===== src/rtl/logic_gates_seq.sv =====
// logic_gates_seq: registered bitwise gate unit with a debounced mode button.
// Operands and the button arrive from asynchronous board pins. Each one is
// synchronised, the button is debounced, and every button release steps
// through eight bitwise functions.
module logic_gates_seq #(
  parameter int unsigned WIDTH          = 2,
  parameter int unsigned DEBOUNCE_LIMIT = 250000
) (
  input  logic             i_Clk,
  input  logic             i_Rst,
  input  logic [WIDTH-1:0] i_A,
  input  logic [WIDTH-1:0] i_B,
  input  logic             i_Mode_Btn,
  output logic [WIDTH-1:0] o_Result,
  output logic [2:0]       o_Mode,
  output logic             o_Mode_Strobe
);

  localparam int unsigned CNT_W = (DEBOUNCE_LIMIT > 1) ? $clog2(DEBOUNCE_LIMIT) : 1;
  localparam logic [CNT_W-1:0] CNT_MAX = CNT_W'(DEBOUNCE_LIMIT - 1);

  typedef enum logic [2:0] {
    MODE_AND  = 3'd0,
    MODE_OR   = 3'd1,
    MODE_XOR  = 3'd2,
    MODE_NOTA = 3'd3,
    MODE_NAND = 3'd4,
    MODE_NOR  = 3'd5,
    MODE_XNOR = 3'd6,
    MODE_PASS = 3'd7
  } mode_e;

  logic [WIDTH-1:0] a_s1, a_s2;
  logic [WIDTH-1:0] b_s1, b_s2;
  logic             btn_s1, btn_s2;
  logic             btn_stable;
  logic [CNT_W-1:0] db_cnt;
  logic             release_evt;
  mode_e            mode_q, mode_d;
  logic             strobe_q, strobe_d;
  logic [WIDTH-1:0] result_q, result_d;

  // Two-flop synchronisers for the asynchronous pins
  always_ff @(posedge i_Clk or posedge i_Rst) begin
    if (i_Rst) begin
      a_s1   <= '0;
      a_s2   <= '0;
      b_s1   <= '0;
      b_s2   <= '0;
      btn_s1 <= 1'b0;
      btn_s2 <= 1'b0;
    end else begin
      a_s1   <= i_A;
      a_s2   <= a_s1;
      b_s1   <= i_B;
      b_s2   <= b_s1;
      btn_s1 <= i_Mode_Btn;
      btn_s2 <= btn_s1;
    end
  end

  // Debounce: accept a new level only after DEBOUNCE_LIMIT consecutive mismatches
  always_ff @(posedge i_Clk or posedge i_Rst) begin
    if (i_Rst) begin
      btn_stable <= 1'b0;
      db_cnt     <= '0;
    end else if (btn_s2 == btn_stable) begin
      db_cnt <= '0;
    end else if (db_cnt == CNT_MAX) begin
      btn_stable <= btn_s2;
      db_cnt     <= '0;
    end else begin
      db_cnt <= db_cnt + CNT_W'(1);
    end
  end

  // A release is the edge on which the stable level falls from 1 to 0
  assign release_evt = btn_stable && !btn_s2 && (db_cnt == CNT_MAX);

  // Mode FSM state register
  always_ff @(posedge i_Clk or posedge i_Rst) begin
    if (i_Rst) begin
      mode_q   <= MODE_AND;
      strobe_q <= 1'b0;
    end else begin
      mode_q   <= mode_d;
      strobe_q <= strobe_d;
    end
  end

  // Mode FSM next state: advance (with wrap) once per release
  always_comb begin
    mode_d   = mode_q;
    strobe_d = 1'b0;
    if (release_evt) begin
      mode_d   = mode_e'(mode_q + 3'd1);
      strobe_d = 1'b1;
    end
  end

  // Gate function for the current mode on synchronised operands
  always_comb begin
    result_d = '0;
    case (mode_q)
      MODE_AND:  result_d = a_s2 & b_s2;
      MODE_OR:   result_d = a_s2 | b_s2;
      MODE_XOR:  result_d = a_s2 ^ b_s2;
      MODE_NOTA: result_d = ~a_s2;
      MODE_NAND: result_d = ~(a_s2 & b_s2);
      MODE_NOR:  result_d = ~(a_s2 | b_s2);
      MODE_XNOR: result_d = ~(a_s2 ^ b_s2);
      MODE_PASS: result_d = a_s2;
      default:   result_d = '0;
    endcase
  end

  // Result register
  always_ff @(posedge i_Clk or posedge i_Rst) begin
    if (i_Rst) begin
      result_q <= '0;
    end else begin
      result_q <= result_d;
    end
  end

  assign o_Result      = result_q;
  assign o_Mode        = mode_q;
  assign o_Mode_Strobe = strobe_q;

endmodule


===== config.mk =====
export PLATFORM = ihp-sg13g2
export DESIGN_NAME = logic_gates_seq
export DESIGN_NICKNAME = d
export VERILOG_FILES = /design/src/rtl/logic_gates_seq.sv
export SDC_FILE = /design/constraint.sdc
export NUM_CORES = 1
export LEC_CHECK = 0
export BUFFER_PORTS_ARGS = -buffer_cell sg13g2_buf_2
export CORE_MARGIN = 25
export CORE_UTILIZATION = 58
export DETAILED_ROUTE_END_ITERATION = 12
export PLACE_DENSITY = 0.81
export SETUP_SLACK_MARGIN = 0.02
export SYNTH_ARGS = -nofsm -noshare
export SYNTH_HDL_FRONTEND = slang
export SYNTH_SLANG_ARGS = --single-unit

===== constraint.sdc =====
create_clock -name i_Clk -period 1.4 [get_ports i_Clk]
set_clock_uncertainty 0.05 [all_clocks]
set_input_delay 0 -clock i_Clk [delete_from_list [all_inputs] [get_ports i_Clk]]
set_output_delay 0 -clock i_Clk [all_outputs]
set_load 0.05 [all_outputs]

==> impl_metrics.yaml, run 1 <==
outcome:
  status: "finished clean"
floorplan:
  die-area_um2: 14540
  fp.dieW_um: 120.6
  boundaryPins: 13
  initial_core_util_pct: 60.62
  die_h_um: 120.6
  rows: 18
  taps: 0
  coreArea_um2: 4768
sta:
  rsz0062_at_grt: "no"
  max_freq_mhz: 802.0
  period_minus_slack_ns: 1.247
  final.setup.tns_ns: 0
  drv_fanout: 0
  setup_violations: 0
  hold_violations: 0
  worst_pin_slew_ns: 0.3031
  post-route-period-util_pct: 89.06
  maxSlewHeadroom_pct: 87.91
  maxSlewViolCount: 0
  hold_ws_ns: 0.1427
routing:
  vias: 1147
  dr_wl_metal3_mm: 1.749
  drt_iter0_markers: 71
  wl_metal4_um: 248
  vias_per_cell: 6.101
  drc: 0
  drt_first_pass_iters: 4
  totalWireLength_mm: 4.056
  ant_nets: 0
  wl_per_cell_um: 21.57
  metal2_length_mm: 2.058
worst_setup_path:
  critPathMaxStageDelay_ns: 0.24
  arrival_ns: 1.29
  crit_required_ns: 1.45
  cp-start-kind: "register"
  reg2reg_from: "db_cnt[0]"
  cp-end-kind: "register"
  cpMaxStageDelayCell: "nand4_1"
  worstSetupStartpoint: "db_cnt[0]"
  critical_path_class: "reg -> reg"
  path_max_fanout: 7
  crit_path_cell_trace: "and4_1 -> nand4_1 -> nor3_2 -> buf_1 -> nor4_1"
cells_and_area:
  fin_nets: 192
  register_area_um2: 1715
  nFillCells: 215
  drive_gt1_share_pct: 11.70
  diodes: 0
  syn_to_final_growth_pct: 14.31
  multi_input_area_um2: 1087
placement:
  gp_congestion: 0.4992
  dp_hpwl_mm: 3.050
  io_buffers: 12
cts:
  cts_buffers: 9
  cts_htree_levels: 3
  cts_buffer_depth: 2
  cts.sinks: 35
  clockRootBuffer: "buf_4"
  cts_resized: 0
  cts_tree: "built"
  cts.clk_slew.worst_paths_ns: 0.04
  clk_latency_ns: 0.22
yosys:
  yosysWarnings: 1
  synth.avg_cell_area_um2: 19.66
  synth.top_cell.area_share_pct: 59.32
  synth_nets: 154
  synth_cell_types: 23
  synth_seq_cells: 35
  synthesis.area_um2: 2890
  yosysSeqAreaShare_pct: 59.32
  yosys-top-cells-area: "dfrbpq_1, xnor2_1, nor2_1"
  netlist_instances: 147
  synth_top_cell_by_area: "dfrbpq_1"
global_route:
  grt_max_degree: 9
  grt_pass1_wl_mm: 6.991
  track_usage_pct: 4.455
  antenna_found_initial: 0
  grt_remaining_overflow: 0
  first_global_vias: 1208
flow_run:
  drv_cap: 0
pwr:
  peakVddDrop_uv: 5539
  p_leak_nw: 109.0
  power_density_nw_per_um2: 575.0
min_path:
  hp-class: "reg -> reg"
  hold_start: "btn_s1"
==> flip-flops by register name (all words and copies together), names as in the netlist <==
| register | flops |
|---|---|
| db_cnt | 18 |
| o_Mode | 3 |
| a_s1 | 2 |
| a_s2 | 2 |
| b_s1 | 2 |
| b_s2 | 2 |
| o_Result | 2 |
| btn_s1 | 1 |
| btn_s2 | 1 |
| btn_stable | 1 |
| o_Mode_Strobe | 1 |
==> critical path, delay by kind of cell, from the launching register on <==
kind,cells,cell delay [ns]
simple gates,4,0.66
flops,1,0.23
buf+inv,1,0.17
==> where the power goes <==
part           total [mW]  internal (mW)  switching [mW]
registers            1.37           1.36         0.00951
logic              0.0550         0.0253          0.0297
clock network       0.471          0.246           0.225
total                1.90           1.64           0.264
==> layout by cell type, fill, tap and decap left out, types with 4 or more instances in the layout <==
cell,instances
buf_1,13
buf_2,12
buf_4,9
dfrbpq_1,35
dlygate4sd3_1,6
inv_1,13
mux2_1,6
nand2_1,7
nand3_1,4
nand4_1,5
nor2_1,21
nor3_1,7
nor4_1,11
o21ai_1,4
xnor2_1,13
xor2_1,6
==> area by class of cell <==
class                           instances  share of cell area [%]
Sequential cell                        35                   51.89
Multi-Input combinational cell        100                   32.89
Timing Repair Buffer                   31                   9.116
Clock buffer                            9                   3.954
Inverter                                8                   1.318
Clock inverter                          5                  0.8237
==> cell usage after synthesis <==
cell type / instances
nand2_1: 7
xnor2_1: 13
nor3_2: 1
dfrbpq_1: 35
nand3_1: 4
o21ai_1: 4
xor2_1: 6
or2_1: 1
nor2_1: 21
inv_1: 8
a21oi_1: 3
and3_1: 2
and4_1: 3
a21o_1: 1
buf_8: 1
nand4_1: 5
or4_1: 1
buf_1: 3
nand3b_1: 1
nor4_1: 11
mux2_1: 6
nor2b_1: 3
nor3_1: 7
==> stage by stage <==
step / util [%] / instances / total power, mW / instance area, um^2 / setup slack, ns
6_report: 69.29 / 188 / 1.900 / 3304 / 0.1531
5_1_grt: 69.29 / 188 / 1.964 / 3304 / 0.04182
4_1_cts: 68.95 / 187 / 1.912 / 3288 / 0.1670
3_5_place_dp: 63.93 / 168 / 1.434 / 3048 / 0.1790
3_3_place_gp: 63.93 / 168 / 1.431 / 3048 / 0.2242
2_1_floorplan: - / 147 / 1.415 / 2890 / 0.1438
==> repair_timing <==
item	CTS	global route
endpoints found under the setup margin	0	0
setup buffers	0	0
hold buffers	5	1
endpoints found under the hold margin	5	1
==> routing by layer <==
layer	GRT usage, %	vias to the layer above	part of all wire (%)
Metal5	0	-	0
Metal4	0.1643	0	6.1
Metal3	7.391	42	43
Metal2	10.64	487	51
Metal1	-	618	-
==> kinds of logic (layout without fill, tap and decap cells) <==
| kind of cell | after synthesis | count (layout) | synth area share (%) |
|---|---|---|---|
| muxes | 6 | 6 | 3.766 |
| DFF | 35 | 35 | 59.32 |
| and+or+nand+nor | 67 | 67 | 21.66 |
| AOI/OAI and AO/OA | 8 | 8 | 2.637 |
| buffers and inverters | 12 | 53 | 3.076 |
| xor gates and xnor gates | 19 | 19 | 9.542 |
==> final timing paths <==
path                          endpoint  slack [ns]  cells past startpoint
min in group asynchronous       btn_s2        0.38                      3
setup / recovery            db_cnt[15]        0.15                      5
hold / removal                  btn_s2        0.14                      0
hold reg to reg                 btn_s2        0.14                      0
max in group asynchronous  o_Result[0]        0.52                      5
setup reg to reg            db_cnt[15]        0.15                      5
(Power assumes the default switching activity.)
==> run 2, diff against run 1 <==
ABC_AREA = 1   (was unset)
CELL_PAD_IN_SITES_DETAIL_PLACEMENT = 0   (was unset)
CELL_PAD_IN_SITES_GLOBAL_PLACEMENT = 1   (was unset)
CORE_UTILIZATION = 47   (was 58)
==> impl_metrics.yaml, run 2 <==
cts:
  cts.sinks: 35
  cts_htree_levels: 3
  cts_tree: "built"
  clockRootBuffer: "buf_4"
  clk_latency_ns: 0.22
  cts_buffers: 9
  cts.clk_slew.worst_paths_ns: 0.04
  cts_buffer_depth: 2
floorplan:
  fp.dieW_um: 127.7
  initial_core_util_pct: 48.88
  boundaryPins: 13
  die_h_um: 127.7
  rows: 20
  taps: 0
  die-area_um2: 16310
  coreArea_um2: 5806
cells_and_area:
  drive_gt1_share_pct: 16.59
  syn_to_final_growth_pct: 18.86
  layout_common_cells: "dfrbpq_1, inv_1, nor2_1"
  nFillCells: 322
  diodes: 0
  largest_reg_flops: 18
  final_common_cell: "dfrbpq_1"
  fin_nets: 227
  top_register: "db_cnt"
pwr:
  power_density_nw_per_um2: 565.8
  p_leak_nw: 166.1
  combPwrFrac_pct: 3.3
  p_total_mw: 1.908
  netSwitchingFraction_pct: 14.29
  p_int_mw: 1.635
  seqPwrFrac_pct: 71.9
  clkPwrFrac_pct: 24.9
  peakVddDrop_uv: 4421
  switching_power_mw: 0.2727
routing:
  totalWireLength_mm: 4.572
  drt_first_pass_iters: 4
  drt_iter0_markers: 80
  ant_nets: 0
  wl_per_cell_um: 20.50
  vias: 1258
  drc: 0
  vias_per_cell: 5.641
sta:
  hold_ws_ns: 0.03828
  post-route-period-util_pct: 105.2
  max_freq_mhz: 679.3
  maxSlewViolCount: 0
  setup_ws_ns: -0.07218
  period_minus_slack_ns: 1.472
  rsz0062_at_grt: "yes"
  setup_violations: 4
  drv_fanout: 0
  worst_pin_slew_ns: 0.2337
  maxSlewHeadroom_pct: 90.68
  hold_violations: 0
worst_setup_path:
  rr_worst_depth: 9
  arrival_ns: 1.52
  cp-end-kind: "register"
  crit_required_ns: 1.45
  critical_path_class: "reg -> reg"
  path_max_fanout: 4
  cp-start-kind: "register"
global_route:
  first_global_vias: 1290
  grt_remaining_overflow: 0
  antenna_found_initial: 0
  grt_pass1_wl_mm: 7.293
  track_usage_pct: 4.094
  grt_max_degree: 9
yosys:
  synth.most_common_cell: "dfrbpq_1"
  synth_nets: 178
  synth_ff_type: "dfrbpq_1"
  netlist_instances: 171
  yosysWarnings: 1
  yosysSeqAreaShare_pct: 60.42
  synth_seq_cells: 35
  synth.avg_cell_area_um2: 16.59
  ys_top_cells_by_count: "dfrbpq_1, nor2_1, inv_1, nor3_1, nand2_1"
  synth_cell_types: 22
  yosys-top-cells-area: "dfrbpq_1, nor2_1, nor3_1"
  synth.top_cell.area_share_pct: 60.42
  synth_top_cell_by_area: "dfrbpq_1"
  synthesis.area_um2: 2838
outcome:
  status: "complete, but fails checks"
  violations: "setup timing"
min_path:
  hp-class: "in -> async"
placement:
  gp_congestion: 0.4674
  dp_hpwl_mm: 3.184
  io_buffers: 12
flow_run:
  drv_cap: 0
-- run 2: cell count changes after synthesis, sizes merged, moves of 3 or more --
cell	before	now
inv	8	27
nor3	8	21
nand2	7	17
xnor2	13	3
nor2	21	29
nor4	11	3
nand3	4	11
mux2	6	0
xor2	6	1
and4	3	0
nand2b	0	3
o21ai	4	7
-- run 2: final timing paths --
kind	start	end	slack [ns]
max	db_cnt[0]	db_cnt[17]	-0.07
min	i_Rst	b_s2[0]	0.04
max reg2reg	db_cnt[0]	db_cnt[17]	-0.07
min reg2reg	b_s1[0]	b_s2[0]	0.14
max in group asynchronous	i_Rst	db_cnt[5]	0.96
min in group i_Clk	b_s1[0]	b_s2[0]	0.14
-- run 2: power by group through the flow --
stage	Combinational [mW]	Sequential, mW	Clock, mW
global placement	0.0511	1.38	0
floorplan	0.0269	1.39	0
CTS	0.0619	1.37	0.494
detailed placement	0.0523	1.39	0
global route	0.0692	1.37	0.540
finish	0.0623	1.37	0.475
-- run 2: per-layer routing --
layer / vias up / GRT usage [%] / wire length, um
Metal1: 681 / - / -
Metal2: 557 / 10.42 / 2556
Metal3: 20 / 6.427 / 1881
Metal4: 0 / 0 / 134
Metal5: - / 0 / 0
-- run 2: kinds of logic after synthesis --
family,Yosys count,synth area share (%)
buffers and inverters,30,5.946
AO/OA/AOI/OAI,9,2.940
AND/OR/NAND/NOR,93,28.64
flip-flops,35,60.42
XOR/XNOR,4,2.046
-- run 2: repair_timing --
action,in CTS,in global routing
resized for setup,2,7
setup endpoints to repair,2,11
pin swaps,1,1
gates cloned,0,0
hold buffers,5,0
hold endpoints to repair,5,0
setup buffers,10,5
-- run 2: final cells by class --
| class | count | area (um^2) | share of cell area, % |
|---|---|---|---|
| Timing Repair Buffer | 41 | 366.5 | 10.87 |
| Multi-Input combinational cell | 106 | 981.6 | 29.10 |
| Clock buffer | 9 | 130.6 | 3.873 |
| Sequential cell | 35 | 1716 | 50.89 |
| Inverter | 27 | 150.6 | 4.465 |
| Clock inverter | 5 | 27.22 | 0.8069 |
-- run 2: critical path: stages (launching register included) --
cell and delay, ns:
dfrbpq_2 0.20, nand2_2 0.07, nor3_2 0.09, nand4_1 0.16, nor3_2 0.11, nand4_1 0.16
nor3_2 0.19, nand3_1 0.18, nand2b_2 0.05, nor2b_2 0.10
-- run 2: through the flow --
step           utilization (%)  setup TNS [ns]  cells  cell area, um^2  setup WS [ns]
3_3_place_gp             52.16               0    194             3028        0.04789
5_1_grt                  58.09         -0.6843    223             3373        -0.1785
6_report                 58.09         -0.2507    223             3373       -0.07218
4_1_cts                  57.63        -0.04853    223             3346       -0.02928
3_5_place_dp             52.16        -0.07434    194             3028       -0.05584
2_1_floorplan                -        -0.03212    171             2840       -0.02929
==> run 3, diff against run 2 <==
CORE_MARGIN = 35   (was 25)
==> impl_metrics.yaml, run 3 (same netlist as run 2, synthesis figures left out) <==
routing:
  drt_iter0_markers: 78
  metal2_length_mm: 2.782
  vias: 1250
  vias_per_cell: 5.708
  wl_metal4_um: 101
  totalWireLength_mm: 4.648
  drt_first_pass_iters: 4
  wl_per_cell_um: 21.22
  ant_nets: 0
  dr_wl_metal3_mm: 1.764
  drc: 0
cells_and_area:
  drive_gt1_share_pct: 16.44
  fin_area_um2: 3331
  fin_util_pct: 60.02
  layout_common_cells: "dfrbpq_1, inv_1, nor2_1"
  final_cell_count_no_fill: 219
  largest_reg_flops: 18
  diodes: 0
  syn_to_final_growth_pct: 17.39
  nFillCells: 288
  top_register: "db_cnt"
  fin_nets: 221
  final_common_cell: "dfrbpq_1"
floorplan:
  initial_core_util_pct: 51.13
  boundaryPins: 13
  rows: 19
  fp.dieW_um: 147.7
  coreArea_um2: 5550
  taps: 0
  die-area_um2: 21820
  die_h_um: 147.7
sta:
  drv_fanout: 0
  rsz0062_at_grt: "yes"
  hold_ws_ns: 0.07658
  maxSlewHeadroom_pct: 91.15
  setup_violations: 0
  post-route-period-util_pct: 98.41
  final.setup.tns_ns: 0
  max_freq_mhz: 725.8
  worst_pin_slew_ns: 0.2218
  maxSlewViolCount: 0
  hold_violations: 0
  period_minus_slack_ns: 1.378
global_route:
  grt_remaining_overflow: 0
  grt_max_degree: 9
  metal4_usage_pct: 0
  track_usage_pct: 3.046
  grt_busiest_layer: "Metal2"
  first_global_vias: 1287
  antenna_found_initial: 0
  grt_pass1_wl_mm: 7.408
  grt_use_metal3_pct: 4.364
  metal2_usage_pct: 8.229
pwr:
  p_leak_nw: 156.6
  power_density_nw_per_um2: 581.1
  peakVddDrop_uv: 2761
worst_setup_path:
  cp-end-kind: "register"
  arrival_ns: 1.43
  reg2reg_setup_slack_ns: 0.02
  cp-start-kind: "register"
  critical_path_class: "reg -> reg"
  path_max_fanout: 4
  crit_required_ns: 1.46
cts:
  cts_htree_levels: 3
  cts.clk_slew.worst_paths_ns: 0.04
  cts_buffers: 9
  clockRootBuffer: "buf_4"
  clk_latency_ns: 0.22
  cts.sinks: 35
  cts_tree: "built"
  cts_buffer_depth: 2
placement:
  gp_congestion: 0.4633
  placedCellCount: 193
  placed_cell_area_um2: 3025
  dp_hpwl_mm: 3.242
  io_buffers: 12
flow_run:
  drv_cap: 0
min_path:
  hp-class: "in -> async"
outcome:
  status: "finished clean"
## run 3: cell type report
type                            count  area (um^2)  area share [%]
Sequential cell                    35         1718           51.58
Multi-Input combinational cell    106        965.3           28.98
Timing Repair Buffer               35        326.6           9.804
Inverter                           27        148.8           4.466
Clock buffer                       11        145.2           4.357
Clock inverter                      5        27.22          0.8170
## run 3: repair_timing
item / in CTS / in global routing
pin swaps: 4 / 5
setup buffers: 7 / 2
resized for setup: 2 / 4
hold buffers: 5 / 0
endpoints found under the hold margin: 5 / 0
endpoints found under the setup margin: 3 / 10
## run 3: final timing paths
| check | from | cells after the start | endpoint |
|---|---|---|---|
| setup / recovery | db_cnt[0] | 10 | db_cnt[15] |
| hold / removal | i_Rst | 2 | db_cnt[15] |
| setup reg to reg | db_cnt[0] | 10 | db_cnt[15] |
| hold reg to reg | btn_s1 | 0 | btn_s2 |
| max in group asynchronous | i_Rst | 4 | btn_s2 |
| min in group i_Clk | btn_s1 | 0 | btn_s2 |
## run 3: power breakdown
part | internal (mW) | total, mW | switching, mW
clock network | 0.262 | 0.500 | 0.238
logic | 0.0260 | 0.0635 | 0.0375
registers | 1.37 | 1.37 | 0.00725
total | 1.65 | 1.94 | 0.283
## run 3: through the flow
stage                     setup WS (ns)  total power [mW]
after floorplan                -0.02929             1.418
after global placement          0.04287             1.438
after detailed placement       -0.04914             1.439
after CTS                      -0.01658             1.948
after global routing            -0.1219             1.995
final                           0.02220             1.936
## run 3: layer usage
metal / share of wire (%) / vias up
Metal3: 38 / 23
Metal2: 60 / 554
Metal1: - / 673
Metal5: 0 / -
Metal4: 2.2 / 0
## run 3: worst max-delay path, cell delays in order, from the launching register on
cell and delay (ns):
dfrbpq_2 0.20, nand2_2 0.06, nor3_2 0.09, nand4_1 0.16, nor3_2 0.11, nand4_1 0.15, nor3_2 0.13, buf_2 0.13
and2_1 0.10, nor2_1 0.04, nor2_1 0.05
